## src/rtl/freq_pkg.sv

```systemverilog
// freq_pkg: shared state encoding and default parameters for freq_meter
package freq_pkg;

    typedef enum logic [1:0] {
        IDLE,
        WAIT_EDGE,
        MEASURE,
        DONE
    } state_t;

    localparam int DEF_GATE_CYCLES = 1000;
    localparam int DEF_CNT_W       = 16;
    localparam int DEF_PER_W       = 12;
    localparam int DEF_TIMEOUT     = 4095;

endpackage

```

## src/rtl/sync_edge.sv

```systemverilog
// sync_edge: two-flop synchronizer plus rising-edge detector for an asynchronous input
module sync_edge (
    input  logic clk,
    input  logic rst_n,
    input  logic d_async,
    output logic q_sync,
    output logic rise
);

    logic s1, s2, s3, primed, armed;

    // armed only after a genuine low has passed through, so a level already high at reset release is not an edge
    always_ff @(posedge clk or negedge rst_n) begin
        if (!rst_n) begin
            {s1, s2, s3, primed, armed} <= '0;
        end else begin
            s1     <= d_async;
            s2     <= s1;
            s3     <= s2;
            primed <= 1'b1;
            armed  <= armed | (primed & ~s1);
        end
    end

    assign q_sync = s2;
    assign rise   = armed & s2 & ~s3;

endmodule

```

## src/rtl/freq_meter.sv

```systemverilog
// freq_meter: gated edge count, high time and min/max period of an asynchronous signal
module freq_meter
    import freq_pkg::*;
#(
    parameter int GATE_CYCLES = DEF_GATE_CYCLES,
    parameter int CNT_W       = DEF_CNT_W,
    parameter int PER_W       = DEF_PER_W,
    parameter int TIMEOUT     = DEF_TIMEOUT
) (
    input  logic             clk,
    input  logic             rst_n,
    input  logic             sig_in,
    input  logic             start,
    output logic             busy,
    output logic             done,
    output logic [CNT_W-1:0] edge_cnt,
    output logic [CNT_W-1:0] high_cnt,
    output logic [PER_W-1:0] per_min,
    output logic [PER_W-1:0] per_max,
    output logic             no_sig,
    output logic             ovf
);

    localparam int TMR_W = $clog2((GATE_CYCLES > TIMEOUT ? GATE_CYCLES : TIMEOUT) + 1);
    localparam logic [TMR_W-1:0] GATE_LAST = TMR_W'(GATE_CYCLES - 1);
    localparam logic [TMR_W-1:0] WAIT_LAST = TMR_W'(TIMEOUT - 1);

    state_t           state;
    logic [TMR_W-1:0] tmr;
    logic [CNT_W-1:0] ecnt, hcnt;
    logic [PER_W-1:0] pcnt, pmin, pmax;
    logic             ovf_acc, timed_out, q_sync, rise;

    sync_edge u_sync (
        .clk    (clk),
        .rst_n  (rst_n),
        .d_async(sig_in),
        .q_sync (q_sync),
        .rise   (rise)
    );

    // measurement FSM; working counters run in MEASURE, results are published only from DONE
    always_ff @(posedge clk or negedge rst_n) begin
        if (!rst_n) begin
            state     <= IDLE;
            tmr       <= '0;
            ecnt      <= '0;
            hcnt      <= '0;
            pcnt      <= '0;
            pmin      <= '0;
            pmax      <= '0;
            ovf_acc   <= 1'b0;
            timed_out <= 1'b0;
            busy      <= 1'b0;
            done      <= 1'b0;
            edge_cnt  <= '0;
            high_cnt  <= '0;
            per_min   <= '0;
            per_max   <= '0;
            no_sig    <= 1'b0;
            ovf       <= 1'b0;
        end else begin
            done <= 1'b0;
            case (state)
                IDLE: begin
                    if (start) begin
                        state     <= WAIT_EDGE;
                        busy      <= 1'b1;
                        tmr       <= '0;
                        ecnt      <= '0;
                        hcnt      <= '0;
                        pmin      <= '1;
                        pmax      <= '0;
                        ovf_acc   <= 1'b0;
                        timed_out <= 1'b0;
                    end
                end
                WAIT_EDGE: begin
                    if (rise) begin
                        state <= MEASURE;
                        tmr   <= '0;
                        pcnt  <= PER_W'(1);
                    end else if (tmr == WAIT_LAST) begin
                        state     <= DONE;
                        timed_out <= 1'b1;
                    end else begin
                        tmr <= tmr + TMR_W'(1);
                    end
                end
                MEASURE: begin
                    if (q_sync) begin
                        if (&hcnt) ovf_acc <= 1'b1;
                        else       hcnt    <= hcnt + CNT_W'(1);
                    end
                    if (rise) begin
                        if (&ecnt) ovf_acc <= 1'b1;
                        else       ecnt    <= ecnt + CNT_W'(1);
                        pmin <= (pcnt < pmin) ? pcnt : pmin;
                        pmax <= (pcnt > pmax) ? pcnt : pmax;
                        pcnt <= PER_W'(1);
                    end else if (&pcnt) begin
                        ovf_acc <= 1'b1;
                    end else begin
                        pcnt <= pcnt + PER_W'(1);
                    end
                    if (tmr == GATE_LAST) state <= DONE;
                    else                  tmr   <= tmr + TMR_W'(1);
                end
                DONE: begin
                    state    <= IDLE;
                    busy     <= 1'b0;
                    done     <= 1'b1;
                    edge_cnt <= ecnt;
                    high_cnt <= hcnt;
                    per_min  <= (ecnt == '0) ? '0 : pmin;
                    per_max  <= pmax;
                    no_sig   <= timed_out;
                    ovf      <= ovf_acc;
                end
                default: state <= IDLE;
            endcase
        end
    end

endmodule

```

## config.mk

```make
export PLATFORM = asap7
export DESIGN_NAME = freq_meter
export DESIGN_NICKNAME = d
export VERILOG_FILES = /design/src/rtl/freq_pkg.sv /design/src/rtl/sync_edge.sv /design/src/rtl/freq_meter.sv
export SDC_FILE = /design/constraint.sdc
export NUM_CORES = 1
export LEC_CHECK = 0
export BUFFER_PORTS_ARGS = -buffer_cell BUFx4_ASAP7_75t_R
export CORE_MARGIN = 0.75
export CORE_UTILIZATION = 65
export CORNER = TC
export DETAILED_ROUTE_END_ITERATION = 6
export PLACE_DENSITY_LB_ADDON = 0.3
export SYNTH_ARGS = -nofsm -noshare
export SYNTH_HDL_FRONTEND = slang
export SYNTH_HIERARCHICAL = 1
export SYNTH_MINIMUM_KEEP_SIZE = 0
export SYNTH_SLANG_ARGS = --single-unit
```

## constraint.sdc

```tcl
# times in ps, capacitances in fF
create_clock -name clk -period 950 [get_ports clk]
set_input_delay 190 -clock clk [delete_from_list [all_inputs] [get_ports clk]]
set_output_delay 190 -clock clk [all_outputs]
set_load 1 [all_outputs]
```

## Word-level counts from Yosys, hierarchy flattened

Index checks and enable logic that the tools add are counted.

- RAM bits: 0
- ROM bits: 0
- Input bits: 4
- Word-level logic and storage cells: 116
- Register bits: 149
- Latch bits: 0
- Memories: 0
- Output and inout port bits: 60

- Add/subtract/negate cells: 4
- Reduce and logical (&&, ||, !) cells: 20
- Shift-type cells: 0
- Mux-type cells: 42
- Order comparisons: 2
- Bitwise logic cells: 6
- Divide/modulo/power cells: 0
- Equality and inequality tests: 20
- Multipliers: 0

Operators by type and width:

| cell | count |
|---|---|
| 12-bit 2-to-1 mux | 13 |
| 16-bit 2-to-1 mux | 5 |
| 12-bit case mux with 2 select lines | 3 |
| 16-bit case mux with 2 select lines | 2 |
| 12-bit case mux with 3 select lines | 1 |
| 16-bit by 1-bit adder with 16-bit output, second input constant | 2 |
| 16-bit AND reduction | 2 |
| 12-bit by 1-bit adder with 12-bit output, second input constant | 2 |
| 4-bit AND reduction | 6 |
| 2-bit inequality test, second input constant | 11 |
| 16-bit zero test | 1 |
| 12-bit by 10-bit equality test with 1-bit output, second input constant | 1 |
| 12-bit equality test, second input constant | 1 |
| 12-bit greater-than comparator | 1 |
| 12-bit less-than comparator | 1 |
| 12-bit AND reduction | 1 |
| 1-bit 2-to-1 mux | 10 |
| 3-bit inequality test, second input constant | 3 |
| 2-bit 2-to-1 mux | 4 |
| 2-bit case mux with 4 select lines | 1 |
| 2-bit nonzero test | 4 |
| 1-bit case mux with 2 select lines | 3 |
| 3-bit AND reduction | 2 |
| 2-bit equality test, second input constant | 2 |
| other kinds (8) | 12 |

## Longest topological paths before layout

- Word-level depth: 6
- Gate-level depth with buffers: 9
- Depth with buffers taken out: 8

## Modules after synthesis

Netlist, hierarchy kept.

By module, submodules not included:

| module | cells an instance | instances | sequential area each (um^2) | area an instance (um^2) |
|---|---|---|---|---|
| freq_meter | 741 | 1 | 54.588 | 109.685 |
| sync_edge | 11 | 1 | 1.895 | 2.449 |

## Worst setup path before layout

Ideal clock, no wire load.

- Kind: in2reg
- Start point: input start
- End point: register pmax[9]
- Path slack: 527.4 ps
- Data required time: 930.9 ps
- Buffers on the path: 2
- Cell stages on the path: 8
- Arrival: 403.5 ps
- Library setup time: 19.1 ps
- Cell sequence: OA21x2 > BUFx2 > OA21x2 > OA21x2 > OA31x2 > BUFx2 > AND3x1 > AO21x1

- Cells in the longest elaborated chain, start to end: 2

RTL lines:

| item | RTL line | RTL |
|---|---|---|
| start: declaration | freq_meter.sv:13 | `input logic start,` |
| 2-bit inequality test (no source line) | - |  |
| 4-bit AND reduction (no source line) | - |  |
| end signal: assignment | freq_meter.sv:99 | `pmax <= (pcnt > pmax) ? pcnt : pmax;` |
| end: declaration | freq_meter.sv:31 | `logic [PER_W-1:0] pcnt, pmin, pmax;` |

Every way passes these cells.
A chain may end at the register's enable or synchronous reset.

## Final worst setup path

- Start point: register ecnt[0]
- End point: register ecnt[6]

- Cells in the longest elaborated chain, start to end: 4
- Elaborated cells on any way between the ends: 7
- Classes of those cells: add/sub: 1; eq/ne: 1; mux: 3; reduce/logical: 2

RTL lines:

| item | RTL line | RTL |
|---|---|---|
| start: declaration | freq_meter.sv:30 | `logic [CNT_W-1:0] ecnt, hcnt;` |
| start signal: assignment | freq_meter.sv:97 | `else ecnt <= ecnt + CNT_W'(1);` |
| 16-bit by 1-bit adder with 16-bit output | freq_meter.sv:97 |  |
| 16-bit 2-to-1 mux | freq_meter.sv:96 | `if (&ecnt) ovf_acc <= 1'b1;` |
| 16-bit 2-to-1 mux | freq_meter.sv:95 | `if (rise) begin` |
| 16-bit case mux with 2 select lines | freq_meter.sv:64 | `case (state)` |

Several ways; a longest one is shown, not always the timed one. The select of a mux whose other input is x is not followed.

==> impl_metrics.toml <==
[route]
drtIter0Drc = 229
dr.pass1.iters = 5
routed-wl-m4_um = 188
postRouteWirelength_um = 1950
drc = 0
wl_per_cell_um = 1.87
m2_length_um = 665
ant_nets = 0
m3WireLength_um = 1050
vias = 7558
vias_per_cell = 7.23

[worst_setup_path]
cp-endpoint = "ecnt[6]"
cp-startpoint = "ecnt[0]"
critPathMostFrequentCell = "OR5x1"
rr_startpoint = "ecnt[0]"
ff2ff_path_depth = 7
worst_ep_required_time_ps = 1013
slowest_delay_ps = 89
crit_fanout = 13
crit_buf_inv = 0
endpoint_kind = "flop"
cp.arrival_ps = 534
cp_slowest_cell = "DFFASRHQNx1"
path_depth = 7
rr_endpoint = "ecnt[6]"
r2r_setup_slack_ps = 479
worstPathCellList = "OR5x1 > OR5x1 > OR5x1 > NAND2x1 > OR5x2 > OR2x2 > AND3x2"
critPathKind = "flop to flop"
start_kind = "flop"
path_delay_family = "simple AND/OR/NAND/NOR gates"

[placed_design]
place_hpwl_um = 1410
place_ws_ps = 483
gp_congestion = 0.585
port_buffers = 63

[logic_synthesis]
seq_area_frac_synth = 0.504
ys.flop_type = "DFFASRHQNx1"
synth-seq-cells = 149
synth-warning-count = 33
syn_area_sq_um = 112
synth_common_cells = "DFFASRHQNx1, INVx1, NAND2x1"
synth_top_area_cell = "DFFASRHQNx1"
synth_cell_types = 42
async_reset_ff_frac = 1.00
synth_area_per_cell_sq_um = 0.149
synth_cells = 752
ys_top_cells_by_area = "DFFASRHQNx1, NAND2x1, OA21x2"
yosysMostFrequentCell = "DFFASRHQNx1"
synth_top_area_frac = 0.504

[sta]
drv_slew = 0
worst_slack_ps = 479
min_period_over_period = 0.495
relSlewSlack = 0.165
hold_viol = 0
rsz0062_at_grt = "false"
finalSetupViolations = 0
hold_slack_ps = 50.7
setup_tns_ps = 0
max_freq_mhz = 2120
clock_skew_ps = 6.53
tightestPinTransition_ps = 267
period_needed_ps = 471

[cts]
clk_latency_ps = 85
clock-sinks = 149
root_buffer = "BUFx4"
post_cts.repair.setup_buffers = 0
cts_tree = "built"
cts_resized = 0
htreeDepth = 4
cts_buffers = 17
clock_path_buffers = 2
clkTransAtPathRegs_ps = 16
cts_hold_buf = 0

[power_and_ir_drop]
power_density_nw_per_um2 = 6380
ir_worst_vdd_mv = 1.87
total_power_w = 0.000829
p_leak_nw = 91.4

[die]
num_rows = 48
io_pins = 64
die-area_sq_um = 214
fp.dieW_um = 14.6
coreArea_sq_um = 170
die_y_um = 14.6
initial_core_util = 0.659

[grt]
gr-total-overflow = 0
grt_max_degree = 85
grt_pass1_wl_um = 3250
grt_pass1_vias = 6896
grt_use_total = 0.116

[min_path]
hp-class = "flop to flop"
whs_path_depth = 1

[run]
drv_cap = 0

[run_status]
status = "complete, no violations"

[final_layout]
nets = 941
fin_util = 0.763
syn2layout_area_growth_pct = 15.8
post_route_cells_drive_above_1_share = 0.256
antenna_cells = 0
==> power by group <==
part,switching [W],internal (W)
sequential,0.0000547,0.000244
clock,0.0000734,0.000106
combinational,0.000170,0.000181
total,0.000298,0.000531
==> per-layer routing <==
metal | global-route usage | vias up | share of wire
M1 | - | 2742 | -
M2 | 0.269 | 4213 | 0.34
M3 | 0.248 | 542 | 0.54
M4 | 0.0241 | 59 | 0.096
M5 | 0.0296 | 2 | 0.024
M6 | 0 | 0 | 0
M7 | 0 | - | 0
==> cells by family after synthesis <==
kind of cell / Yosys count / synth area share
compound gates: 192 / 0.195
xor+xnor: 23 / 0.0329
fa+ha+maj: 1 / 0.00117
buf+inv: 147 / 0.0719
flops: 149 / 0.504
other cells: 2 / 0.000780
simple gates: 238 / 0.194
==> final cells by class <==
type                            count  area (sq um)
Sequential cell                   149          56.5
Multi-Input combinational cell    454          47.5
Fill cell                         776          40.2
Timing Repair Buffer               65          6.60
Tie cell                          150          6.56
Clock buffer                       24          4.71
Inverter                          100          4.46
Tap cell                           96          2.80
Clock inverter                      8         0.714
==> worst min path at each step <==
stage                  start             to  slack [ps]
6_report       u_sync/primed   u_sync/armed          51
5_1_grt        u_sync/primed   u_sync/armed          52
4_1_cts        u_sync/primed   u_sync/armed          50
3_5_place_dp   u_sync/primed   u_sync/armed          54
3_3_place_gp   u_sync/primed   u_sync/armed          53
2_1_floorplan      u_sync/s1  u_sync/q_sync          51
==> worst reg2reg max path: stages (launching register included) <==
cell and delay [ps]:
DFFASRHQNx1 89, OR5x1 68, OR5x1 67, OR5x1 67
NAND2x1 59, OR5x2 51, OR2x2 22, AND3x2 28
==> state kept, by name (all words and copies together) (netlist names) <==
name and flops:
u_sync/primed 1, u_sync/s3 1, per_max 12, tmr 12, ovf 1, state 2, high_cnt 16, u_sync/s1 1
busy 1, done 1, per_min 12, no_sig 1, timed_out 1, pmin 12, edge_cnt 16, pcnt 12
ecnt 16, ovf_acc 1, pmax 12, hcnt 16, u_sync/q_sync 1, u_sync/armed 1
==> metrics by stage <==
step,cell area [sq um],instances
finish,130,1046
detailed placement,124,1014
floorplan,119,900
CTS,130,1046
global route,130,1046
global placement,124,1014
==> cells in the final DEF (no fill, tap or decap), types with 24 or more instances in the layout <==
master	count
AND3x1	38
OR2x2	24
INVx1	97
OR3x1	32
AO21x1	35
OA21x2	66
DFFASRHQNx1	149
NAND2x1	78
BUFx4	64
OAI21x1	25
TIEHIx1	150
(Power assumes the default switching activity.)
